File: src/rtl/pen_lift_sequencer_pkg.sv
// Shared types and default sizing for the pen lift command sequencer.
package pen_lift_sequencer_pkg;

    typedef enum logic {
        SERVO_POS_UP   = 1'b0,
        SERVO_POS_DOWN = 1'b1
    } ServoPos_t;

    typedef enum logic [2:0] {
        IDLE,
        SKIP,
        ISSUE,
        WAIT,
        SETTLE,
        DONE
    } PenSeqState_t;

    localparam int          PEN_FIFO_DEPTH_BITS = 2;
    localparam int          PEN_SETTLE_BITS     = 16;
    localparam logic [15:0] PEN_SETTLE_COUNT    = 16'd5000;

endpackage

File: src/rtl/pen_lift_sequencer_fifo.sv
// Small synchronous FIFO of pen positions. It pushes on any clock edge and pops only when the
// sequencer asks. Full and empty are derived from a registered occupancy count.
module pen_cmd_fifo
    import pen_lift_sequencer_pkg::*;
#(
    parameter int DEPTH_BITS = PEN_FIFO_DEPTH_BITS
) (
    input  logic      clk,
    input  logic      reset,
    input  logic      push_i,
    input  ServoPos_t push_pos_i,
    input  logic      pop_i,
    output logic      full_o,
    output logic      empty_o,
    output ServoPos_t head_o
);

    localparam int                  DEPTH      = 1 << DEPTH_BITS;
    localparam logic [DEPTH_BITS:0] COUNT_FULL = (DEPTH_BITS + 1)'(DEPTH);
    localparam logic [DEPTH_BITS:0] COUNT_ONE  = (DEPTH_BITS + 1)'(1);

    ServoPos_t             mem_q [DEPTH];
    logic [DEPTH_BITS-1:0] wr_ptr_q;
    logic [DEPTH_BITS-1:0] rd_ptr_q;
    logic [DEPTH_BITS:0]   count_q;
    logic                  do_push;
    logic                  do_pop;

    // A push that coincides with a pop while full is still refused, because full is registered.
    assign full_o  = (count_q == COUNT_FULL);
    assign empty_o = (count_q == '0);
    assign head_o  = mem_q[rd_ptr_q];
    assign do_push = push_i && !full_o;
    assign do_pop  = pop_i && !empty_o;

    // NOTE: sequential state uses non-blocking assignments so every flop samples pre-edge values.
    always_ff @(posedge clk) begin
        if (reset) begin
            wr_ptr_q <= '0;
            rd_ptr_q <= '0;
            count_q  <= '0;
        end else begin
            if (do_push) wr_ptr_q <= wr_ptr_q + 1'b1;
            if (do_pop)  rd_ptr_q <= rd_ptr_q + 1'b1;
            case ({do_push, do_pop})
                2'b10:   count_q <= count_q + COUNT_ONE;
                2'b01:   count_q <= count_q - COUNT_ONE;
                default: count_q <= count_q;
            endcase
        end
    end

    // NOTE: storage is left unreset; an entry is only ever read after it has been written.
    always_ff @(posedge clk) begin
        if (do_push) mem_q[wr_ptr_q] <= push_pos_i;
    end

endmodule

File: src/rtl/pen_lift_sequencer.sv
// Pen lift sequencer. It queues pen up/down requests, skips requests that match the known position,
// drives the servo handshake one move at a time, and reports completion after a settle delay.
module pen_lift_sequencer
    import pen_lift_sequencer_pkg::*;
#(
    parameter int                     DEPTH_BITS   = PEN_FIFO_DEPTH_BITS,
    parameter int                     SETTLE_BITS  = PEN_SETTLE_BITS,
    parameter logic [SETTLE_BITS-1:0] SETTLE_COUNT = SETTLE_BITS'(PEN_SETTLE_COUNT)
) (
    input  logic      clk,
    input  logic      reset,
    input  logic      clk_en,
    input  logic      cmd_valid,
    input  ServoPos_t cmd_pos,
    output logic      cmd_rdy,
    output logic      cmd_done,
    output logic      busy,
    output ServoPos_t cur_pos,
    output logic      pos_known,
    output logic      servo_trigger,
    output ServoPos_t servo_pos,
    input  logic      servo_done,
    input  logic      servo_rdy
);

    localparam logic [SETTLE_BITS-1:0] SETTLE_LAST = SETTLE_COUNT - SETTLE_BITS'(1);

    PenSeqState_t           state_q, state_d;
    logic [SETTLE_BITS-1:0] settle_cnt_q, settle_cnt_d;
    ServoPos_t              servo_pos_q, servo_pos_d;
    ServoPos_t              cur_pos_q, cur_pos_d;
    logic                   pos_known_q, pos_known_d;
    logic                   trigger_q, trigger_d;
    logic                   done_q, done_d;

    logic                   fifo_pop;
    logic                   fifo_full;
    logic                   fifo_empty;
    ServoPos_t              fifo_head;

    pen_cmd_fifo #(
        .DEPTH_BITS (DEPTH_BITS)
    ) u_fifo (
        .clk        (clk),
        .reset      (reset),
        .push_i     (cmd_valid),
        .push_pos_i (cmd_pos),
        .pop_i      (fifo_pop),
        .full_o     (fifo_full),
        .empty_o    (fifo_empty),
        .head_o     (fifo_head)
    );

    // NOTE: every signal gets its hold value first so no path through this block infers a latch.
    always_comb begin
        state_d      = state_q;
        settle_cnt_d = settle_cnt_q;
        servo_pos_d  = servo_pos_q;
        cur_pos_d    = cur_pos_q;
        pos_known_d  = pos_known_q;
        trigger_d    = trigger_q;
        done_d       = done_q;
        fifo_pop     = 1'b0;

        if (clk_en) begin
            // Strobes are registered from the state being left, so each spans one clk_en period.
            trigger_d = (state_q == ISSUE);
            done_d    = (state_q == SKIP) || (state_q == DONE);

            case (state_q)
                IDLE: begin
                    if (!fifo_empty) begin
                        if (pos_known_q && (fifo_head == cur_pos_q)) begin
                            fifo_pop = 1'b1;
                            state_d  = SKIP;
                        end else if (servo_rdy) begin
                            servo_pos_d = fifo_head;
                            fifo_pop    = 1'b1;
                            state_d     = ISSUE;
                        end
                    end
                end
                SKIP:  state_d = IDLE;
                ISSUE: state_d = WAIT;
                WAIT: begin
                    if (servo_done) begin
                        settle_cnt_d = '0;
                        state_d      = (SETTLE_COUNT == '0) ? DONE : SETTLE;
                    end
                end
                SETTLE: begin
                    if (settle_cnt_q == SETTLE_LAST) begin
                        state_d = DONE;
                    end else begin
                        settle_cnt_d = settle_cnt_q + SETTLE_BITS'(1);
                    end
                end
                DONE: begin
                    cur_pos_d   = servo_pos_q;
                    pos_known_d = 1'b1;
                    state_d     = IDLE;
                end
                default: state_d = IDLE;
            endcase
        end
    end

    always_ff @(posedge clk) begin
        if (reset) begin
            state_q      <= IDLE;
            settle_cnt_q <= '0;
            servo_pos_q  <= SERVO_POS_UP;
            cur_pos_q    <= SERVO_POS_UP;
            pos_known_q  <= 1'b0;
            trigger_q    <= 1'b0;
            done_q       <= 1'b0;
        end else begin
            state_q      <= state_d;
            settle_cnt_q <= settle_cnt_d;
            servo_pos_q  <= servo_pos_d;
            cur_pos_q    <= cur_pos_d;
            pos_known_q  <= pos_known_d;
            trigger_q    <= trigger_d;
            done_q       <= done_d;
        end
    end

    assign cmd_rdy       = !fifo_full;
    assign busy          = !fifo_empty || (state_q != IDLE);
    assign cmd_done      = done_q;
    assign servo_trigger = trigger_q;
    assign servo_pos     = servo_pos_q;
    assign cur_pos       = cur_pos_q;
    assign pos_known     = pos_known_q;

endmodule
File: config.mk
export PLATFORM = ihp-sg13g2
export DESIGN_NAME = pen_lift_sequencer
export DESIGN_NICKNAME = d
export VERILOG_FILES = /design/src/rtl/pen_lift_sequencer_pkg.sv /design/src/rtl/pen_lift_sequencer_fifo.sv /design/src/rtl/pen_lift_sequencer.sv
export SDC_FILE = /design/constraint.sdc
export NUM_CORES = 1
export LEC_CHECK = 0
export ABC_AREA = 1
export BUFFER_PORTS_ARGS = -buffer_cell sg13g2_buf_4
export CAP_MARGIN = 15
export CELL_PAD_IN_SITES_DETAIL_PLACEMENT = 0
export CELL_PAD_IN_SITES_GLOBAL_PLACEMENT = 1
export CORE_ASPECT_RATIO = 0.8
export CORE_MARGIN = 35
export CORE_UTILIZATION = 50
export DETAILED_ROUTE_END_ITERATION = 6
export PLACE_DENSITY = 0.84
export SETUP_SLACK_MARGIN = 0.5
export SYNTH_ARGS = -nofsm -noshare
export SYNTH_HDL_FRONTEND = slang
export SYNTH_SLANG_ARGS = --single-unit
File: constraint.sdc
create_clock -name clk -period 3.6 [get_ports clk]
set_clock_uncertainty 0.1 [all_clocks]
set_input_delay 1.08 -clock clk [delete_from_list [all_inputs] [get_ports clk]]
set_output_delay 1.08 -clock clk [all_outputs]
set_load 0.005 [all_outputs]
### Word-level counts from Yosys, hierarchy flattened

Memory sizes are Yosys's and may differ from the RTL's. A register that Yosys moved wholly into a read port is not among the register bits.
Index checks and enable logic that the tools add are counted.

* bitwise operators: 2
* equal/unequal tests: 15
* add/sub/neg operators: 5
* $lt $le $gt $ge: 0
* reduce and logical (&&, ||, !) cells: 16
* multiply operators: 0
* multiplexer cells: 19
* divide/modulo/power cells: 0
* shift-type cells: 0

Operators by type and width (number)
* two-way mux 16 bit: 2
* case mux 16 bit (2 select lines): 1
* adder 16 x 1 -> 16 bit (second input constant): 1
* == test 16 x 13 -> 1 bit (second input constant): 1
* two-way mux 3 bit: 5
* case mux 3 bit (4 select lines): 1
* AND reduction 5 bit: 2
* == test 3 bit (second input constant): 3
* inequality test 2 bit (second input constant): 4
* two-way mux 1 bit: 7
* == test 3 x 2 -> 1 bit (second input constant): 2
* logical NOT 3 bit: 2
* case mux 3 bit (2 select lines): 1
* adder 2 x 1 -> 2 bit (second input constant): 2
* two-way mux 2 bit: 2
* AND reduction 4 bit: 1
* nonzero test 2 bit: 2
* adder 3 x 1 -> 3 bit (second input constant): 1
* == test 3 x 1 -> 1 bit (second input constant): 1
* logical AND 1 bit: 3
* inequality test 3 bit (second input constant): 1
* nonzero test 3 bit: 1
* subtractor 3 x 1 -> 3 bit (second input constant): 1
* == test 2 x 1 -> 1 bit (second input constant): 1
* other kinds (6): 9

* bits in writable memories: 4
* bits in latches: 0
* bits in registers: 31
* bits in read-only memories: 0
* input bits: 7
* memories: 1
* output and inout port bits: 7
* word-level logic and storage cells: 68

Memories
* u_fifo.mem_q: words 4, width 1, read ports 1, clocked after memory_dff 1, wr ports 1, RTL line pen_lift_sequencer_fifo.sv:22 `ServoPos_t mem_q [DEPTH];`

### Depth between registers and ports, before layout

Gate-level depths: netlist of the first run.

* depth in word-level cells: 9
* depth in mapped cells: 12
* depth with buffers taken out: 12

### Modules after synthesis

A second synthesis of the first run with hierarchy kept.

* cell total of the unflattened synthesis: 243
* area, all modules: 3561.6 µm²

Modules (own cells, without submodules)
* pen_lift_sequencer: cells an instance 165, sequential area each 1175.7 µm², instances 1, area an instance 2387.8 µm²
* pen_cmd_fifo: cells an instance 78, sequential area each 636.9 µm², instances 1, area an instance 1173.9 µm²

### Worst setup path after synthesis of the first run

OpenSTA, ideal clock, no wires.

* path type: input to register
* start point: input port clk_en
* end point: register u_fifo.count_q[0]
* data arrival time: 1.734 ns
* cell stages on the path: 7
* path slack: 1.644 ns
* required time: 3.378 ns
* path buffers: 0
* cell sequence: inv_1 -> nor3_1 -> nand2_1 -> nand2_1 -> nand2_1 -> xnor2_1 -> nor2_1

* word-level cells in the longest chain between the ends: 4

RTL lines
* from (decl): RTL line pen_lift_sequencer.sv:12 `input logic clk_en,`
* two-way mux 1 bit (*): RTL line pen_lift_sequencer.sv:65 `if (clk_en) begin`
* logical AND 1 bit (*): RTL line pen_lift_sequencer_fifo.sv:34 `assign do_pop = pop_i && !empty_o;`
* == test 2 x 1 -> 1 bit / == test 2 bit (equally long branches): RTL line pen_lift_sequencer_fifo.sv:45 `case ({do_push, do_pop})`
* case mux 3 bit (2 select lines) / nonzero test 2 bit (equally long branches)
* to (signal assigned): RTL line pen_lift_sequencer_fifo.sv:46 `2'b10: count_q <= count_q + COUNT_ONE;`
* to (signal assigned): RTL line pen_lift_sequencer_fifo.sv:47 `2'b01: count_q <= count_q - COUNT_ONE;`
* to (signal assigned): RTL line pen_lift_sequencer_fifo.sv:48 `default: count_q <= count_q;`
* to (decl): RTL line pen_lift_sequencer_fifo.sv:25 `logic [DEPTH_BITS:0] count_q;`

Every way passes the cells marked *; elsewhere a longest branch is shown, timed or not.
A chain may end at the register's enable or synchronous reset.

### Worst setup path in the final report of the first run

* start point: input port clk_en
* end point: register settle_cnt_q[6]

* word-level cells in the longest chain between the ends: 1

RTL lines
* AND reduction 4 bit (no line)
* to (signal assigned): RTL line pen_lift_sequencer.sv:119 `settle_cnt_q <= settle_cnt_d;`
* to (decl): RTL line pen_lift_sequencer.sv:29 `logic [SETTLE_BITS-1:0] settle_cnt_q, settle_cnt_d;`

No other way between the ends.

==> results.yml, run 1 <==
outcome:
  outcome: "completed"
logic_synthesis:
  netlist_area_um2: 3520
  synth_xor_area_share_pct: 1.24
  synth_simple_gate_area_share_pct: 34.1
  synth.avg_cell_area_um2: 14.6
  ys.flop_type: "dfrbpq_1"
  synth_mux_area_share_pct: 0
  ys_seq_elements: 37
  yosys-top-cells-area: "dfrbpq_1, nor3_1, nor2_1, nand2_1, inv_1"
  synthCells: 242
  synth_cell_type_count: 28
  synth_comb_area_leader: "simple AND/OR/NAND/NOR gates"
  synth_compound_area_share_pct: 5.41
  synth-seq-area-share_pct: 51.5
  ys_warn_count: 1
  yosys.area.top_type: "dfrbpq_1"
  synth_top_area_share_pct: 51.5
sta:
  rsz0062_at_grt: "false"
  holdWs_ns: 0.197
  hold_viol: 0
  period_minus_slack_ns: 2.12
  max_freq_mhz: 471
  fin_crit_sh_pct: 58.9
  worst_slew_pin_slew_ns: 0.304
  drv_slew: 0
  slew_headroom_pct: 87.9
  setup_tns_ns: 0
  drv_fanout: 0
  finalSetupViolations: 0
setup_path:
  cp_cell_sequence: "buf_4 -> inv_1 -> a21oi_1 -> nand2_2 -> o21ai_1 -> buf_1 -> buf_1 -> nor3_1"
  crit_path_start_kind: "input pin"
  crit_path_frequent_cell: "buf_1"
  slowest_delay_ns: 0.21
  critPathMaxFanout: 8
  crit_path_end_kind: "register"
  reg2reg_setup_slack_ns: 1.92
  cp.arrival_ns: 2.13
  critPathTopFamily: "buffers and inverters"
  path_class: "input pin to register"
  critPathSlowestCell: "o21ai_1"
  required_ns: 3.61
  critPathBufInv: 4
die:
  n_tap_cell: 0
  row_count: 19
  die_width_um: 164
  die_y_um: 145
  initial_core_util_pct: 52.4
  fp.coreArea_um2: 6720
  die-area_um2: 23800
  ios: 14
drt:
  wl_um: 5360
  ant_nets: 0
  drc: 0
  first_pass_iters: 4
  wl_per_cell_um: 17.7
  num_vias: 1544
  drt_iter0_drc: 55
  avgViaCountPerCell: 5.10
cts:
  clk_pin_slew_ns: 0.04
  clockBufferDepth: 2
  post-cts-setup-buffers: 0
  clock_latency_ns: 0.23
  ctsHoldBuffers: 0
  htree_levels: 3
  root_buffer: "buf_4"
  tritoncts: "done"
  cts_buffers: 9
  ctsResizeCount: 0
  cts_sinks: 37
power:
  power.density_nw_per_um2: 248
  finalPower_mw: 1.02
  peakVddDrop_mv: 1.75
  p_leak_nw: 175
grt:
  grt_pass1_wl_um: 8920
  grt_pass1_vias: 1632
  overflow: 0
  antenna_found_initial: 0
  grt_start_max_net_pins: 9
  grt_usage_pct: 3.27
hold_path:
  hold_path.class: "register to register"
place:
  dp_hpwl_um: 4270
  io_buffers: 13
  place_area_um2: 3950
  gp_congestion: 0.474
cells_and_area:
  num_antenna_cells: 0
  syn_to_final_growth_pct: 16.2
  drive_above_1_share_pct: 11.9
  final_cell_area_um2: 4090
  nNetsFinal: 309
run:
  cap_violations: 0
==> layout by cell type (no fill, tap or decap) <==
cell,count
inv_4,2
nand4_1,2
nand3_1,18
nand2_2,3
or2_1,1
a21oi_1,12
nor2_2,1
inv_1,37
nand2_1,34
xor2_1,1
xnor2_1,2
o21ai_1,9
buf_1,4
nor3_1,30
tiehi,37
nor2_1,35
nor2b_2,1
inv_2,1
nand2b_1,4
nor2b_1,1
nand2b_2,1
nor3_2,5
buf_4,22
and2_1,1
and3_1,2
dfrbpq_1,37
==> routing by layer <==
layer / vias up / wire (um) / GRT usage, % / share of wire (%)
Metal1: 895 / - / - / -
Metal2: 639 / 2990 / 7.88 / 56
Metal3: 10 / 2330 / 5.43 / 43
Metal5: - / 0 / 0 / 0
Metal4: 0 / 34 / 0 / 0.63
==> worst reg2reg max path, delay by kind of cell, from the launching register on <==
family	cells	stage delay [ns]
AO/OA/AOI/OAI	1	0.21
flip-flops	1	0.20
buffers and inverters	3	0.44
AND/OR/NAND/NOR	5	0.59
==> cells in the mapped netlist (3+ instances only) <==
cell type and n:
nor2_1 35, inv_1 34, nor3_1 30, nor3_2 5, o21ai_1 9, nand3_1 18
nand2b_1 4, a21oi_1 12, nand2_2 3, dfrbpq_1 37, nand2_1 34
==> worst paths after layout <==
path,cells past startpoint,start,endpoint
worst max register to register,9,state_q[2],settle_cnt_q[6]
worst min register to register,2,u_fifo.mem_q[2],u_fifo.mem_q[2]
worst max-delay path,8,clk_en,settle_cnt_q[6]
worst min-delay path,2,u_fifo.mem_q[2],u_fifo.mem_q[2]
==> cells by family (layout without fill, tap and decap cells) <==
logic type	after synthesis	count (layout)
AO/OA/AOI/OAI	21	21
flip-flops	37	37
XOR/XNOR	3	3
other	1	37
AND/OR/NAND/NOR	139	139
buffers and inverters	41	66
==> registers in the layout, summed over array words and instances, names as in the netlist, 2 cells and up, named ones only <==
register         cells
u_fifo.count_q       3
settle_cnt_q        16
u_fifo.mem_q         4
u_fifo.wr_ptr_q      2
state_q              3
u_fifo.rd_ptr_q      2
==> cell type report <==
type | instances | area [um^2]
clock buffer | 9 | 131
fill | 379 | 2630
inverter | 37 | 214
timing repair buffer | 17 | 218
tie | 37 | 269
clock inverter | 3 | 16.3
sequential | 37 | 1810
multi-input combinational | 163 | 1430
==> metrics by stage <==
step,utilization (%),std cells,setup WS (ns)
2_1_floorplan,-,278,1.64
3_3_place_gp,58.7,291,1.29
3_5_place_dp,58.7,291,1.23
4_1_cts,60.9,303,1.47
5_1_grt,60.9,303,1.39
6_report,60.9,303,1.48
==> power by group <==
part           total, mW  switching, mW  internal, mW
combinational      0.179          0.104        0.0753
clock              0.187         0.0932        0.0939
sequential         0.649         0.0252         0.624
(Power assumes the default switching activity.)
==> run 2, diff against run 1 <==
CORE_UTILIZATION = 47   (was 50)
PLACE_DENSITY = 0.79   (was 0.84)
clock period = 2 ns   (was 3.6 ns; I/O delays follow)
==> results.yml, run 2 (synthesis gave the netlist of run 1 again) <==
outcome:
  outcome: "completed"
power:
  p_leak_nw: 178
  finalPower_mw: 1.89
  power.density_nw_per_um2: 436
  peakVddDrop_mv: 4.16
die:
  initial_core_util_pct: 50.8
  fp.coreArea_um2: 6930
  n_tap_cell: 0
  die-area_um2: 24600
  row_count: 19
  ios: 14
  die_width_um: 167
  die_y_um: 147
drt:
  wl_per_cell_um: 17.2
  metal2_length_um: 2760
  dr_wl_metal3_um: 2740
  drc: 0
  first_pass_iters: 4
  ant_nets: 0
  avgViaCountPerCell: 4.98
  num_vias: 1592
  wl_metal4_um: 11
  wl_um: 5510
  drt_iter0_drc: 37
cells_and_area:
  reg.largest.list: "settle_cnt_q x16, u_fifo.mem_q x4"
  syn_to_final_growth_pct: 23.1
  nNetsFinal: 326
  fillers: 386
  drive_above_1_share_pct: 20.0
  multi_input_area_um2: 1510
  num_antenna_cells: 0
  ff_latch_area_um2: 1830
  largest-register: "settle_cnt_q"
  largest_register_ffs: 16
  final_common_cell: "tiehi"
  final_cell_mix: "tiehi, inv_1, nand2_1, nor2_1, dfrbpq_1"
setup_path:
  critPathSlowestCell: "dfrbpq_1"
  crit_path_start_kind: "register"
  cp_cell_sequence: "inv_1 -> nor3_2 -> nand3_1 -> nor3_2 -> nand3_1 -> nor3_2 -> nand2_2 -> nor2_2 -> nand2_1 -> nor2b_1"
  critPathBufInv: 1
  crit_cells: 10
  critPathMaxFanout: 3
  crit_path_end_kind: "register"
  required_ns: 2.01
  reg2reg_setup_slack_ns: 0.54
  reg2reg_depth: 10
  slowest_delay_ns: 0.21
  cp.arrival_ns: 1.48
  critPathTopFamily: "simple AND/OR/NAND/NOR gates"
  crit_path_frequent_cell: "nor3_2"
  path_class: "register to register"
place:
  io_buffers: 13
  gp_congestion: 0.476
  dp_hpwl_um: 4190
hold_path:
  hold_path.class: "register to register"
  hold_depth: 2
sta:
  finalSetupViolations: 0
  setup_tns_ns: 0
  rsz0062_at_grt: "true"
  max_freq_mhz: 683
  slew_headroom_pct: 90.6
  worst_slew_pin_slew_ns: 0.236
  drv_fanout: 0
  fin_crit_sh_pct: 73.2
  hold_viol: 0
  drv_slew: 0
  period_minus_slack_ns: 1.46
cts:
  clockBufferDepth: 2
  clk_pin_slew_ns: 0.05
  cts_sinks: 37
  clock_latency_ns: 0.23
  htree_levels: 3
  ctsHoldBuffers: 0
  cts_buffers: 9
  root_buffer: "buf_4"
  tritoncts: "done"
grt:
  grt_pass1_wl_um: 8580
  overflow: 0
  grt_start_max_net_pins: 9
  metal4_usage_pct: 0
  grt_pass1_vias: 1611
  metal3_usage_pct: 5.79
  metal2_usage_pct: 6.58
  gr-max-usage-layer: "Metal2"
  grt_usage_pct: 3.08
  antenna_found_initial: 0
run:
  cap_violations: 0
-- run 2: tightest hold or removal path, cell delays in order (launching register included) --
cell and delay (ns):
dfrbpq_1 0.18, nand2_1 0.04, o21ai_1 0.04
-- run 2: metrics by stage --
step                      hold WS, ns  instance area (um^2)  setup WS, ns  instances  util (%)
after floorplan                 0.168                  3780         0.524        278         -
after global placement          0.183                  3970         0.273        292      57.3
after detailed placement        0.187                  3970         0.237        292      57.3
after CTS                       0.200                  4150         0.495        306      59.9
after global routing            0.210                  4330         0.423        320      62.6
final                           0.193                  4330         0.537        320      62.6
-- run 2: path summary, 6_finish.rpt --
path                   start          endpoint
max          settle_cnt_q[2]  settle_cnt_q[15]
min          u_fifo.mem_q[1]   u_fifo.mem_q[1]
min reg2reg  u_fifo.mem_q[1]   u_fifo.mem_q[1]
max reg2reg  settle_cnt_q[2]  settle_cnt_q[15]
-- run 2: repair_timing --
| action | 4_1_cts | 5_1_grt |
|---|---|---|
| cloned | 0 | 0 |
| gates resized for setup | 3 | 23 |
| pin swaps | 2 | 9 |
| setup endpoints to repair | 13 | 20 |
| setup buffers | 2 | 14 |
-- run 2: area by class of cell --
class / count / area share, %
clock inverters: 3 / 0.377
multi-input cells: 163 / 34.8
tie cells: 37 / 6.20
inverters: 37 / 5.11
repair buffers: 34 / 8.33
clock buffers: 9 / 3.01
flip-flops and latches: 37 / 42.2
-- run 2: layer usage --
metal,part of all wire [%],up-vias
Metal3,50,4
Metal2,50,663
Metal5,0,-
Metal1,-,925
Metal4,0.20,0
-- run 2: report_power, final --
group	total, mW	internal, mW	switching [mW]
Sequential	1.18	1.13	0.0475
Combinational	0.375	0.168	0.207
Clock	0.341	0.169	0.171
Total	1.89	1.46	0.426
==> run 3, diff against run 2 <==
clock period = 1.4 ns   (was 2 ns; I/O delays follow)
==> results.yml, run 3 (synthesis gave the netlist of run 1 again) <==
sta:
  worst_slew_pin_slew_ns: 0.196
  setup_tns_ns: -0.0551
  max_freq_mhz: 699
  setup_ws_ns: -0.0315
  finalSetupViolations: 2
  fin_crit_sh_pct: 102
  period_minus_slack_ns: 1.43
  slew_headroom_pct: 92.2
  hold_viol: 0
  drv_fanout: 0
  rsz0062_at_grt: "true"
  drv_slew: 0
power:
  p_leak_nw: 136
  finalPower_mw: 3.10
  power.density_nw_per_um2: 590
  peakVddDrop_mv: 8.09
drt:
  first_pass_iters: 4
  drt_iter0_drc: 92
  avgViaCountPerCell: 5.03
  ant_nets: 0
  num_vias: 1932
  wl_per_cell_um: 18.7
  drc: 0
  wl_um: 7190
setup_path:
  critPathMaxFanout: 3
  cp.arrival_ns: 1.43
  crit_path_start_kind: "register"
  required_ns: 1.39
  crit_path_end_kind: "register"
  path_class: "register to register"
cts:
  clock_latency_ns: 0.23
  cts_buffers: 9
  cts_sinks: 37
  ctsHoldBuffers: 0
  tritoncts: "done"
  clockBufferDepth: 2
  htree_levels: 3
  root_buffer: "buf_4"
  clk_pin_slew_ns: 0.04
cells_and_area:
  final_cell_mix: "buf_1, tiehi, nor3_2"
  largest_register_ffs: 16
  drive_above_1_share_pct: 35.4
  fillers: 328
  ff_latch_area_um2: 1850
  reg.largest.list: "settle_cnt_q x16, u_fifo.mem_q x4"
  final_common_cell: "buf_1"
  largest-register: "settle_cnt_q"
  multi_input_area_um2: 1750
  nNetsFinal: 387
  syn_to_final_growth_pct: 49.1
  num_antenna_cells: 0
die:
  die_y_um: 147
  initial_core_util_pct: 50.8
  fp.coreArea_um2: 6930
  die_width_um: 167
  n_tap_cell: 0
  ios: 14
  row_count: 19
  die-area_um2: 24600
grt:
  grt_usage_pct: 3.76
  grt_start_max_net_pins: 9
  grt_pass1_vias: 1897
  grt_pass1_wl_um: 10700
  overflow: 0
  antenna_found_initial: 0
place:
  gp_congestion: 0.476
  dp_hpwl_um: 4680
  io_buffers: 13
outcome:
  violations: "setup timing"
  outcome: "finished, violations left"
hold_path:
  hold_path.class: "register to register"
run:
  cap_violations: 0
==> run 3: changes by cell type in the layout (fill, tap and decap cells not counted), moves of 11 or more <==
cell	delta
buf_8	+11
nand2_2	+12
nor3_1	-19
buf_1	+52
nor3_2	+19
nand2_1	-12
==> run 3: critical path, stage by stage (launching register included) <==
cell	delay, ns
dfrbpq_2	0.20
inv_4	0.03
nor3_2	0.10
nand3_1	0.15
nor3_2	0.14
nand3_1	0.18
nor3_2	0.14
nand2_2	0.08
inv_1	0.07
nor2_1	0.05
nor3_1	0.07
==> run 3: power by group <==
group / internal, mW / switching, mW / total [mW]
clock: 0.266 / 0.252 / 0.518
combinational: 0.439 / 0.454 / 0.894
sequential: 1.62 / 0.0699 / 1.69
total: 2.32 / 0.776 / 3.10
==> run 3: layer usage <==
layer | part of all wire (%) | wire length [um] | up-vias | track usage (%)
Metal3 | 44 | 3160 | 32 | 6.54
Metal2 | 54 | 3870 | 852 | 8.72
Metal5 | 0 | 0 | - | 0
Metal1 | - | - | 1048 | -
Metal4 | 2.1 | 153 | 0 | 0
==> run 3: repair_timing <==
action                                  in CTS  in global routing
endpoints found under the hold margin        0                  0
setup buffers                               48                 20
resized for setup                           37                 30
pin swaps                                   19                 21
gates cloned                                 0                  0
endpoints found under the setup margin      40                 42
==> run 3: worst paths after layout <==
check / start / depth (start not counted) / slack [ns] / endpoint
worst max-delay path: settle_cnt_q[5] / 10 / -0.03 / settle_cnt_q[14]
worst min-delay path: u_fifo.mem_q[1] / 2 / 0.19 / u_fifo.mem_q[1]
worst max register to register: settle_cnt_q[5] / 10 / -0.03 / settle_cnt_q[14]
worst min register to register: u_fifo.mem_q[1] / 2 / 0.19 / u_fifo.mem_q[1]
==> run 3: final cells by class <==
| cell class | instances | share of cell area (%) |
|---|---|---|
| Inverter | 37 | 5.01 |
| Tie cell | 37 | 5.11 |
| Multi-Input combinational cell | 163 | 33.3 |
| Clock inverter | 3 | 0.311 |
| Sequential cell | 37 | 35.1 |
| Timing Repair Buffer | 95 | 18.2 |
| Clock buffer | 12 | 2.90 |
==> run 3: per-stage QoR <==
| step | util [%] | cells | hold slack, ns | area (um^2) | worst slack, ns |
|---|---|---|---|---|---|
| 6_report | 75.8 | 384 | 0.193 | 5250 | -0.0315 |
| 5_1_grt | 75.8 | 384 | 0.214 | 5250 | -0.134 |
| 4_1_cts | 71.4 | 364 | 0.199 | 4950 | 0.0331 |
| 3_5_place_dp | 61.5 | 301 | 0.186 | 4260 | -0.00243 |
| 3_3_place_gp | 61.5 | 301 | 0.186 | 4260 | 0.00368 |
| 2_1_floorplan | - | 278 | 0.167 | 4000 | 0.158 |
